**src/rtl/serial_adder_pkg.sv**
```systemverilog
// Shared definitions for the bit-serial adder/subtractor: FSM state encoding
// and the bit-counter width helper.
package serial_adder_pkg;

  typedef enum logic [1:0] {
    S_IDLE = 2'd0,
    S_RUN  = 2'd1,
    S_DONE = 2'd2
  } state_t;

  // Counter must hold 0..width-1; never let it collapse to zero bits.
  function automatic int cnt_w(input int width);
    return (width > 1) ? $clog2(width) : 1;
  endfunction

endpackage

```
**src/rtl/serial_adder_full_adder_cell.sv**
```systemverilog
// Single-bit full adder: the only arithmetic slice of the serial adder.
module full_adder_cell (
  input  logic i_a,
  input  logic i_b,
  input  logic i_cin,
  output logic o_sum,
  output logic o_carry
);

  assign o_sum   = i_a ^ i_b ^ i_cin;
  assign o_carry = (i_a & i_b) | (i_cin & (i_a ^ i_b));

endmodule

```
**src/rtl/serial_adder.sv**
```systemverilog
// Bit-serial adder/subtractor: one full-adder slice, LSB first, WIDTH+2 cycles
// per operation, Start/Ready/Done handshake.
module serial_adder
  import serial_adder_pkg::*;
#(
  parameter int WIDTH = 8
) (
  input  logic             i_clk,
  input  logic             i_rst_n,
  input  logic             i_start,
  output logic             o_ready,
  input  logic             i_sub,
  input  logic [WIDTH-1:0] i_a,
  input  logic [WIDTH-1:0] i_b,
  input  logic             i_cin,
  output logic [WIDTH-1:0] o_sum,
  output logic             o_carry,
  output logic             o_overflow,
  output logic             o_done
);

  localparam int               CNT_W    = cnt_w(WIDTH);
  localparam logic [CNT_W-1:0] LAST_BIT = CNT_W'(WIDTH - 1);

  state_t             r_state;
  state_t             w_state_nxt;
  logic [WIDTH-1:0]   r_op_a;
  logic [WIDTH-1:0]   r_op_b;
  logic [WIDTH-1:0]   r_psum;
  logic               r_carry;
  logic [CNT_W-1:0]   r_cnt;
  logic [WIDTH-1:0]   r_sum;
  logic               r_cout;
  logic               r_ovf;
  logic               w_fa_sum;
  logic               w_fa_carry;
  logic               w_last;
  logic [WIDTH-1:0]   w_psum_nxt;

  full_adder_cell u_fa (
    .i_a    (r_op_a[0]),
    .i_b    (r_op_b[0]),
    .i_cin  (r_carry),
    .o_sum  (w_fa_sum),
    .o_carry(w_fa_carry)
  );

  assign w_last     = (r_cnt == LAST_BIT);
  assign w_psum_nxt = {w_fa_sum, r_psum[WIDTH-1:1]};

  // NOTE: every variable gets a default before the case so no path leaves it
  // unassigned, which would otherwise infer a latch.
  always_comb begin
    w_state_nxt = r_state;
    o_ready     = 1'b0;
    o_done      = 1'b0;
    case (r_state)
      S_IDLE: begin
        o_ready = 1'b1;
        if (i_start) w_state_nxt = S_RUN;
      end
      S_RUN:  if (w_last) w_state_nxt = S_DONE;
      S_DONE: begin
        o_done      = 1'b1;
        w_state_nxt = S_IDLE;
      end
      default: w_state_nxt = S_IDLE;
    endcase
  end

  // NOTE: sequential state uses non-blocking assignments so every flop samples
  // the pre-edge values; the datapath registers are small and all reset to 0.
  always_ff @(posedge i_clk or negedge i_rst_n) begin
    if (!i_rst_n) begin
      r_state <= S_IDLE;
      r_op_a  <= '0;
      r_op_b  <= '0;
      r_psum  <= '0;
      r_carry <= 1'b0;
      r_cnt   <= '0;
      r_sum   <= '0;
      r_cout  <= 1'b0;
      r_ovf   <= 1'b0;
    end else begin
      r_state <= w_state_nxt;
      case (r_state)
        S_IDLE: if (i_start) begin
          // Subtraction is A + ~B + 1, so Cin is replaced by the forced 1.
          r_op_a  <= i_a;
          r_op_b  <= i_sub ? ~i_b : i_b;
          r_carry <= i_sub | i_cin;
          r_cnt   <= '0;
        end
        S_RUN: begin
          r_psum  <= w_psum_nxt;
          r_carry <= w_fa_carry;
          r_op_a  <= r_op_a >> 1;
          r_op_b  <= r_op_b >> 1;
          r_cnt   <= r_cnt + 1'b1;
          if (w_last) begin
            // On the MSB slice r_carry is the carry into the MSB.
            r_sum  <= w_psum_nxt;
            r_cout <= w_fa_carry;
            r_ovf  <= r_carry ^ w_fa_carry;
          end
        end
        default: ;
      endcase
    end
  end

  assign o_sum      = r_sum;
  assign o_carry    = r_cout;
  assign o_overflow = r_ovf;

endmodule
```
**config.mk**
```make
export PLATFORM = asap7
export DESIGN_NAME = serial_adder
export DESIGN_NICKNAME = d
export VERILOG_FILES = /design/src/rtl/serial_adder_pkg.sv /design/src/rtl/serial_adder_full_adder_cell.sv /design/src/rtl/serial_adder.sv
export SDC_FILE = /design/constraint.sdc
export NUM_CORES = 1
export LEC_CHECK = 0
export BUFFER_PORTS_ARGS = -buffer_cell BUFx3_ASAP7_75t_R
export CAP_MARGIN = 20
export CELL_PAD_IN_SITES_DETAIL_PLACEMENT = 1
export CELL_PAD_IN_SITES_GLOBAL_PLACEMENT = 1
export CORE_MARGIN = 1
export CORE_UTILIZATION = 33
export CORNER = TC
export DETAILED_ROUTE_END_ITERATION = 10
export GPL_TIMING_DRIVEN = 0
export PLACE_DENSITY_LB_ADDON = 0.1
export SLEW_MARGIN = 20
export SYNTH_ARGS = -nofsm -noshare
export SYNTH_HDL_FRONTEND = slang
export SYNTH_SLANG_ARGS = --single-unit
```
**constraint.sdc**
```tcl
# times in ps, capacitances in fF
create_clock -name i_clk -period 230 [get_ports i_clk]
set_clock_uncertainty 15 [all_clocks]
set_input_delay 46 -clock i_clk [delete_from_list [all_inputs] [get_ports i_clk]]
set_output_delay 46 -clock i_clk [all_outputs]
set_load 5 [all_outputs]
```
## After elaboration in Yosys (flattened, before gate mapping)

Cells that the tools add are included.
Widths: inputs -> output; s select.

- $add $sub $neg: 1
- Multipliers: 0
- Divide/modulo/power cells: 0
- $lt $le $gt $ge: 0
- Eq/ne operators: 5
- Shifts and indexed selects: 0
- Muxes and demuxes: 14
- Bitwise gates (word level): 8
- Reductions and logical operators: 5

Operators with widths:

| kind | number |
|---|---|
| $pmux 8 s2 | 2 |
| $mux 8 | 3 |
| $not 8->8 | 1 |
| $pmux 3 s2 | 1 |
| $reduce_and 2->1 | 3 |
| $mux 2 | 2 |
| $ne 2x2->1 const B | 2 |
| $pmux 2 s2 | 1 |
| $add 3x1->3 const B | 1 |
| $eq 3x3->1 const B | 1 |
| $mux 1 | 3 |
| $mux 3 | 1 |
| $xor 1x1->1 | 3 |
| $and 1x1->1 | 2 |
| $eq 2x1->1 const B | 1 |
| $eq 2x2->1 const B | 1 |
| $logic_not 2->1 | 1 |
| $or 1x1->1 | 2 |
| $pmux 1 s2 | 1 |
| $reduce_bool 2->1 | 1 |

- Flip-flop bits (word level): 40
- Bits in latches: 0
- Memory bits (writable): 0
- Memory bits (read-only): 0
- Input bits: 21
- Output and inout port bits: 12
- Word-level logic and storage cells: 42
- Memories kept: 0

## Longest topological paths before layout

Gate-level depths: netlist of run 1.

- Depth in word-level cells: 4
- Gate-level depth with buffers: 5
- Mapped depth without buffers: 5

## Hierarchy

Synthesis of run 1 repeated with hierarchy kept, for this count alone.

- Cells, all modules: 188
- Area, all modules: 29.583 um2

Modules (own cells, without submodules):

| module | instances | cells each | area each (um2) | seq. area each (um2) |
|---|---|---|---|---|
| serial_adder | 1 | 185 | 29.233 | 14.784 |
| full_adder_cell | 1 | 3 | 0.350 | 0.000 |

## Worst setup path after synthesis of run 1

OpenSTA, ideal clock, no wires.

- Path kind: register to register
- Start: register r_cnt[2]
- End: register r_cout (netlist: o_carry)
- Library setup time: 26.9 ps
- Data arrival time: 200.3 ps
- Required time: 188.1 ps
- Setup slack: -12.2 ps
- Cell stages (with the launch flop): 6
- Path buffers: 1
- Period minus slack after synthesis: 242.2 ps
- Path through: DFFASRHQNx1 > OR3x1 > OR3x2 > BUFx6f > AND2x2 > AOI21x1

- Cells in the longest elaborated chain, start to end: 2

Ends and longest elaborated chain:

| element | RTL line | RTL |
|---|---|---|
| start: declaration | serial_adder.sv:31 | `logic [CNT_W-1:0] r_cnt;` |
| start signal: assignment | serial_adder.sv:99 | `r_cnt <= r_cnt + 1'b1;` |
| $eq 3x3->1 | serial_adder.sv:48 | `assign w_last = (r_cnt == LAST_BIT);` |
| $reduce_and 2->1 (no source line) | - |  |
| end signal: assignment | serial_adder.sv:103 | `r_cout <= w_fa_carry;` |
| end: declaration | serial_adder.sv:33 | `logic r_cout;` |

Every way passes these cells.
A chain may end at the register's enable or synchronous reset.

## Worst setup path in the final report of run 1

- Start: register r_state[0]
- End: output o_done

- Cells in the longest elaborated chain, start to end: 2

Ends and longest elaborated chain:

| element | RTL line | RTL |
|---|---|---|
| start: declaration | serial_adder.sv:25 | `state_t r_state;` |
| start signal: assignment | serial_adder.sv:85 | `r_state <= w_state_nxt;` |
| $eq 2x2->1 | serial_adder.sv:57 | `case (r_state)` |
| $mux 1 | serial_adder.sv:57 |  |
| end: declaration | serial_adder.sv:19 | `output logic o_done` |

Every way passes these cells.

==> results of run 1 <==
[cell usage after synthesis (2+ instances only)]
library cell	number	area share [%]
AND2x2_ASAP7_75t_R	12	3.7
AO21x1_ASAP7_75t_R	11	3.4
OA211x2_ASAP7_75t_R	2	0.81
NAND2x1_ASAP7_75t_R	3	0.92
NOR2x1_ASAP7_75t_R	8	2.4
OR2x2_ASAP7_75t_R	2	0.61
OA222x2_ASAP7_75t_R	7	4.3
OR3x1_ASAP7_75t_R	2	0.61
AOI21x1_ASAP7_75t_R	16	6.5
BUFx3_ASAP7_75t_R	2	0.61
AO32x1_ASAP7_75t_R	2	0.81
OAI21x1_ASAP7_75t_R	2	0.81
DFFASRHQNx1_ASAP7_75t_R	39	52
OA21x2_ASAP7_75t_R	11	3.9
BUFx2_ASAP7_75t_R	8	2.0
XNOR2x2_ASAP7_75t_R	8	4.5
AND3x1_ASAP7_75t_R	15	4.6
INVx1_ASAP7_75t_R	33	5.0
[kinds of logic after synthesis]
logic type               synth area share (%)
adder cells (fa/ha/maj)                 0.712
buffers and inverters                    8.45
XOR/XNOR                                 5.04
other                                   0.153
AND/OR/NAND/NOR                          13.5
AO/OA/AOI/OAI                            20.5
flip-flops                               51.6
[timing repair]
| action | 4_1_cts | 5_1_grt |
|---|---|---|
| hold endpoints to repair | 40 | 0 |
| resized for setup | 41 | 15 |
| pin swaps | 13 | 11 |
| setup buffers | 13 | 15 |
| hold buffers | 2 | 0 |
| gates cloned | 2 | 2 |
| setup endpoints to repair | 34 | 49 |
[stage by stage]
step,setup slack [ps],utilization [%],setup TNS (ps)
finish,-35.4,47.7,-300
global route,-43.2,47.7,-491
CTS,-34.7,45.4,-311
detailed placement,-24.5,41.2,-358
global placement,-23.0,41.2,-341
floorplan,-9.49,-,-78.0
[final cells by class]
cell class | count | area (um^2)
tie cells | 39 | 1.71
well taps | 68 | 1.98
clock buffers | 7 | 0.744
inverters | 34 | 1.72
clock inverters | 1 | 0.0729
flip-flops and latches | 39 | 14.8
repair inverters | 1 | 0.0875
multi-input cells | 105 | 12.0
plain buffers | 10 | 1.43
fillers | 577 | 44.6
repair buffers | 64 | 6.12
[layer usage]
layer | wire length [um] | share of wire, %
M2 | 244 | 41
M3 | 283 | 48
M4 | 40 | 6.8
M5 | 20 | 3.4
M6 | 0 | 0
M7 | 0 | 0
[flip-flops by register name (all words and copies together) (netlist names)]
name and flops:
r_psum 7, r_state 2, r_carry 1, o_sum 8, o_carry 1, r_op_b 8, r_cnt 3, o_overflow 1
r_op_a 8
[power breakdown]
part,leakage (nW),switching [mW],internal (mW)
registers,6.61,0.0658,0.317
logic,25.4,0.324,0.407
clock network,0.964,0.0682,0.0566
total,32.9,0.458,0.781
[how the worst max path moves through the flow]
| stage | to | startpoint | slack (ps) |
|---|---|---|---|
| final | o_done | r_state[0] | -35 |
| after global routing | o_done | r_state[0] | -43 |
| after CTS | o_done | r_state[0] | -35 |
| after detailed placement | o_done | r_state[0] | -24 |
| after global placement | o_done | r_state[0] | -23 |
| after floorplan | o_sum[1] | r_cnt[2] | -9 |
==> flow_summary.ini, run 1 <==
[outcome]
run_status = complete, but fails checks
violations_in_the_final_reports = negative hold slack, negative setup slack

[worst_setup_path]
slowest_stage = DFFASRHQNx1_ASAP7_75t_R
timing.critical_path.fanout_max = 2
crit-reg2reg-launch = r_state[0]
crit_chain = BUFx6f -> BUFx12f -> AND2x4 -> BUFx6f
r2r_cells = 6
gate_family_responsible_for_the_most_delay_along_the_worst_path = flip-flops
timing.critical_path.arrival_ps = 204
crit-reg2reg-capture = o_sum[0]
cp_num_cells = 4
startpoint_type = flop
setup.worst_path.class = reg2out
path_common_cell = BUFx6f_ASAP7_75t_R
ff2ff_setup_slack_ps = -21
worst_path_largest_cell_delay_ps = 72
worst-endpoint-required_ps = 169
end_kind = output pin
cp.buffers_inverters = 3

[timing]
fin_hold_ws_ps = -1.08
maxSlewHeadroom_pct = 60.4
period_minus_ws_final_ps = 265
timing_hold_violations_final = 2
post-route-period-util_pct = 115
clock.fmax_mhz = 3770
actual_transition_at_the_worst_max_transition_pin_ps = 127
rsz_0062_raised_after_global_routing = true
total_setup_violations_reported_at_the_end_of_the_flow = 27
final_max_slew_viol_count = 0
fin_ws_ps = -35.4

[global_route]
grt_pass1_wl_um = 946
m3_usage_pct = 11.6
grt_util_m2_pct = 13.6
grt_start_max_net_pins = 40
grtUsagem4_pct = 2.12
busiest_layer = M2
grt.overflow.total = 0
number_of_global_route_vias_before_repair = 1990
globalRouteTotalUtil_pct = 5.91

[yosys]
netlist_area_um2 = 28.7
synth.lib_cells_used.distinct = 25
async_reset_ff_share_pct = 100
post_synth_inst_count = 190
synth-main-ff-cell = DFFASRHQNx1_ASAP7_75t_R
yosysWarnings = 1
postSynthRegisterBits = 39
synth_seq_area_share_pct = 51.6
post_synthesis_mean_instance_area_um2 = 0.151

[route]
detail_route.first_pass.iterations = 3
drt-vias-per-instance = 5.76
initialDrtViolationCount = 52
wl_um = 589
drtAntennaViolNets = 0
num_vias = 2119
avgRoutedWirePerCell_um = 1.60
drc_violation_count_after_routing = 0

[floorplan]
top_ports = 33
placementRows = 34
coreArea_um2 = 85.3
die_area_um2 = 128
die_w_um = 11.3
die-height_um = 11.3
initial_core_util_pct = 33.6

[clock_network]
clk_path_buf_depth = 2
worst_skew_pair_latency_ps = 55
tritoncts = done
clk_pin_slew_ps = 36
htree_num_levels = 2
clkSinkCount = 39
numCtsBuffers = 5
root_buffer = BUFx2_ASAP7_75t_R

[final_layout]
antenna_cells = 0
leading_cell_type_in_the_layout_fill_and_taps_excluded = BUFx3_ASAP7_75t_R
final_area_um2 = 40.7
layout-drive-gt1-share_pct = 45.0
fin_cells = 368
synthToLayoutAreaGrowth_pct = 42.0
finalNetCount = 321
layout.cells.most_common_list = BUFx3_ASAP7_75t_R (54), DFFASRHQNx1_ASAP7_75t_R (39), TIEHIx1_ASAP7_75t_R (39), INVx1_ASAP7_75t_R (27), AOI21x1_ASAP7_75t_R (16)

[placement]
gpl.final_weighted_congestion = 0.505
placement.cell_area_um2 = 35.1
detailedPlacementHpwl_um = 393
placed_cells_incl_taps = 327
numPortBuffers = 31

[power_and_ir_drop]
totalPowerFinal_mw = 1.24
p_leak_nw = 32.9
ir_worst_vdd_v = 0.00643
power-per-cell-area_nw_per_um2 = 30400

[job]
drv.max_cap_violation_count = 0

[worst_hold_path]
min-delay-path-class = in2async
Note: power is estimated with default switching activity, not from simulation.
==> run 2: changes to the inputs <==
--- a/config.mk
+++ b/config.mk
@@ -10,7 +10,7 @@
 export CELL_PAD_IN_SITES_DETAIL_PLACEMENT = 1
 export CELL_PAD_IN_SITES_GLOBAL_PLACEMENT = 1
 export CORE_MARGIN = 1
-export CORE_UTILIZATION = 33
+export CORE_UTILIZATION = 30
 export CORNER = TC
 export DETAILED_ROUTE_END_ITERATION = 10
 export GPL_TIMING_DRIVEN = 0
--- a/constraint.sdc
+++ b/constraint.sdc
@@ -3,4 +3,4 @@
 set_clock_uncertainty 15 [all_clocks]
 set_input_delay 46 -clock i_clk [delete_from_list [all_inputs] [get_ports i_clk]]
 set_output_delay 46 -clock i_clk [all_outputs]
-set_load 5 [all_outputs]
+set_load 1 [all_outputs]
==> flow_summary.ini, run 2 (synthesis results as in run 1) <==
[timing]
total_setup_violations_reported_at_the_end_of_the_flow = 35
timing_hold_violations_final = 2
actual_transition_at_the_worst_max_transition_pin_ps = 123
totalNegativeSetupSlack_ps = -224
period_minus_ws_final_ps = 256
post-route-period-util_pct = 111
fin_hold_ws_ps = -1.04
clock.fmax_mhz = 3910
maxSlewHeadroom_pct = 61.5
rsz_0062_raised_after_global_routing = true
final_max_slew_viol_count = 0
fin_ws_ps = -25.9

[placement]
numPortBuffers = 31
gpl.final_weighted_congestion = 0.502
dp_worst_setup_slack_ps = -20.7
placed_cells_incl_taps = 329
detailedPlacementHpwl_um = 389

[final_layout]
finalNetCount = 316
layout.area.seq_um2 = 14.8
layout-drive-gt1-share_pct = 44.4
fill_cells = 599
fin_cells = 365
leading_cell_type_in_the_layout_fill_and_taps_excluded = BUFx3_ASAP7_75t_R
layout.cells.most_common_list = BUFx3_ASAP7_75t_R (53), DFFASRHQNx1_ASAP7_75t_R (39), TIEHIx1_ASAP7_75t_R (39), INVx1_ASAP7_75t_R (28), AOI21x1_ASAP7_75t_R (16)
synthToLayoutAreaGrowth_pct = 38.6
multiInputGateArea_um2 = 12.3
antenna_cells = 0

[worst_setup_path]
crit-reg2reg-launch = r_state[1]
critical_path_origin = r_state[1]
worst-endpoint-required_ps = 169
timing.critical_path.fanout_max = 4
startpoint_type = flop
crit-reg2reg-capture = r_cnt[1]
ff2ff_setup_slack_ps = -12
r2r_cells = 4
end_kind = output pin
setup.worst_path.class = reg2out
timing.critical_path.arrival_ps = 195

[outcome]
violations_in_the_final_reports = negative hold slack, negative setup slack
run_status = complete, but fails checks

[route]
drt-vias-per-instance = 5.53
avgRoutedWirePerCell_um = 1.62
initialDrtViolationCount = 63
detail_route.first_pass.iterations = 2
wl_um = 590
m2_length_um = 236
detailroute.wirelength.m4_um = 40
num_vias = 2018
drtAntennaViolNets = 0
wl_m3_um = 287
maxUsedRoutingLayer = M5
drc_violation_count_after_routing = 0

[power_and_ir_drop]
pwr-share-comb_pct = 56.1
power_frac_seq_pct = 33.7
total_switching_power_uw = 407
ir_worst_vdd_v = 0.00657
power-per-cell-area_nw_per_um2 = 28700
switching_share_pct = 35.7
p_leak_nw = 30.8
share_clk_of_total_power_pct = 10.3
internal-power_uw = 732

[floorplan]
placementRows = 35
die_area_um2 = 139
initial_core_util_pct = 31.2
coreArea_um2 = 91.9
die_w_um = 11.8
top_ports = 33
die-height_um = 11.8

[clock_network]
clk_path_buf_depth = 2
root_buffer = BUFx2_ASAP7_75t_R
tritoncts = done
numCtsBuffers = 5
clk_pin_slew_ps = 42
worst_skew_pair_latency_ps = 56
htree_num_levels = 2
clkSinkCount = 39

[global_route]
grt_start_max_net_pins = 40
grt.overflow.total = 0
globalRouteTotalUtil_pct = 5.26
grt_pass1_wl_um = 910
number_of_global_route_vias_before_repair = 1955

[job]
drv.max_cap_violation_count = 0

[worst_hold_path]
min-delay-path-class = in2async
-- run 2: cell types whose count changed in the layout (fill, tap and decap cells not counted), moves of 2 or more --
cell and change:
BUFx6f_ASAP7_75t_R -3, BUFx12f_ASAP7_75t_R -2, BUFx2_ASAP7_75t_R +2, NAND2x1_ASAP7_75t_R -2, NAND2x2_ASAP7_75t_R +2
-- run 2: worst max-delay path, cell delays in order (launching register included) --
cell	delay (ps)
DFFASRHQNx1_ASAP7_75t_R	83
INVx2_ASAP7_75t_R	20
AND2x4_ASAP7_75t_R	21
BUFx6f_ASAP7_75t_R	14
-- run 2: power by group through the flow --
stage | Sequential [mW] | Clock (mW) | Combinational [mW]
4_1_cts | 0.385 | 0.119 | 0.574
5_1_grt | 0.392 | 0.124 | 0.674
6_report | 0.384 | 0.117 | 0.639
3_5_place_dp | 0.394 | 0 | 0.484
3_3_place_gp | 0.394 | 0 | 0.482
2_1_floorplan | 0.384 | 0 | 0.393
-- run 2: metal layers --
metal,global-route usage (%),vias up
M3,10.5,72
M4,1.90,23
M7,0,-
M2,11.6,1133
M5,1.82,0
M1,-,790
M6,0,0
-- run 2: worst max path at each step --
stage                     to  slack [ps]  depth (start not counted)
detailed placement  o_sum[1]         -21                          5
CTS                   o_done         -33                          4
finish                o_done         -26                          3
global route          o_done         -35                          3
floorplan           o_sum[1]          -9                          5
global placement    o_sum[3]         -21                          5
-- run 2: area by class of cell --
cell class              instances  area share (%)
tie cells                      39            4.30
repair buffers                 60            13.9
clock buffers                   6            1.43
clock inverters                 2           0.441
multi-input cells             106            30.9
plain buffers                   9            2.57
inverters                      34            4.15
flip-flops and latches         39            37.2
well taps                      70            5.14
-- run 2: stage by stage --
step | area, um^2 | hold slack (ps) | utilization (%) | power [mW]
after floorplan | 30.4 | 9.84 | - | 0.777
after global placement | 35.2 | 44.9 | 38.3 | 0.875
after detailed placement | 35.2 | 45.7 | 38.3 | 0.878
after CTS | 37.9 | 2.50 | 41.3 | 1.08
after global routing | 39.7 | 0.543 | 43.2 | 1.19
final | 39.7 | -1.04 | 43.2 | 1.14
-- run 2: timing repair --
item	CTS	global route
endpoints found under the hold margin	40	0
pin swaps	4	15
hold buffers	2	0
resized for setup	26	14
gates cloned	1	2
setup endpoints to repair	33	35
setup buffers	9	16
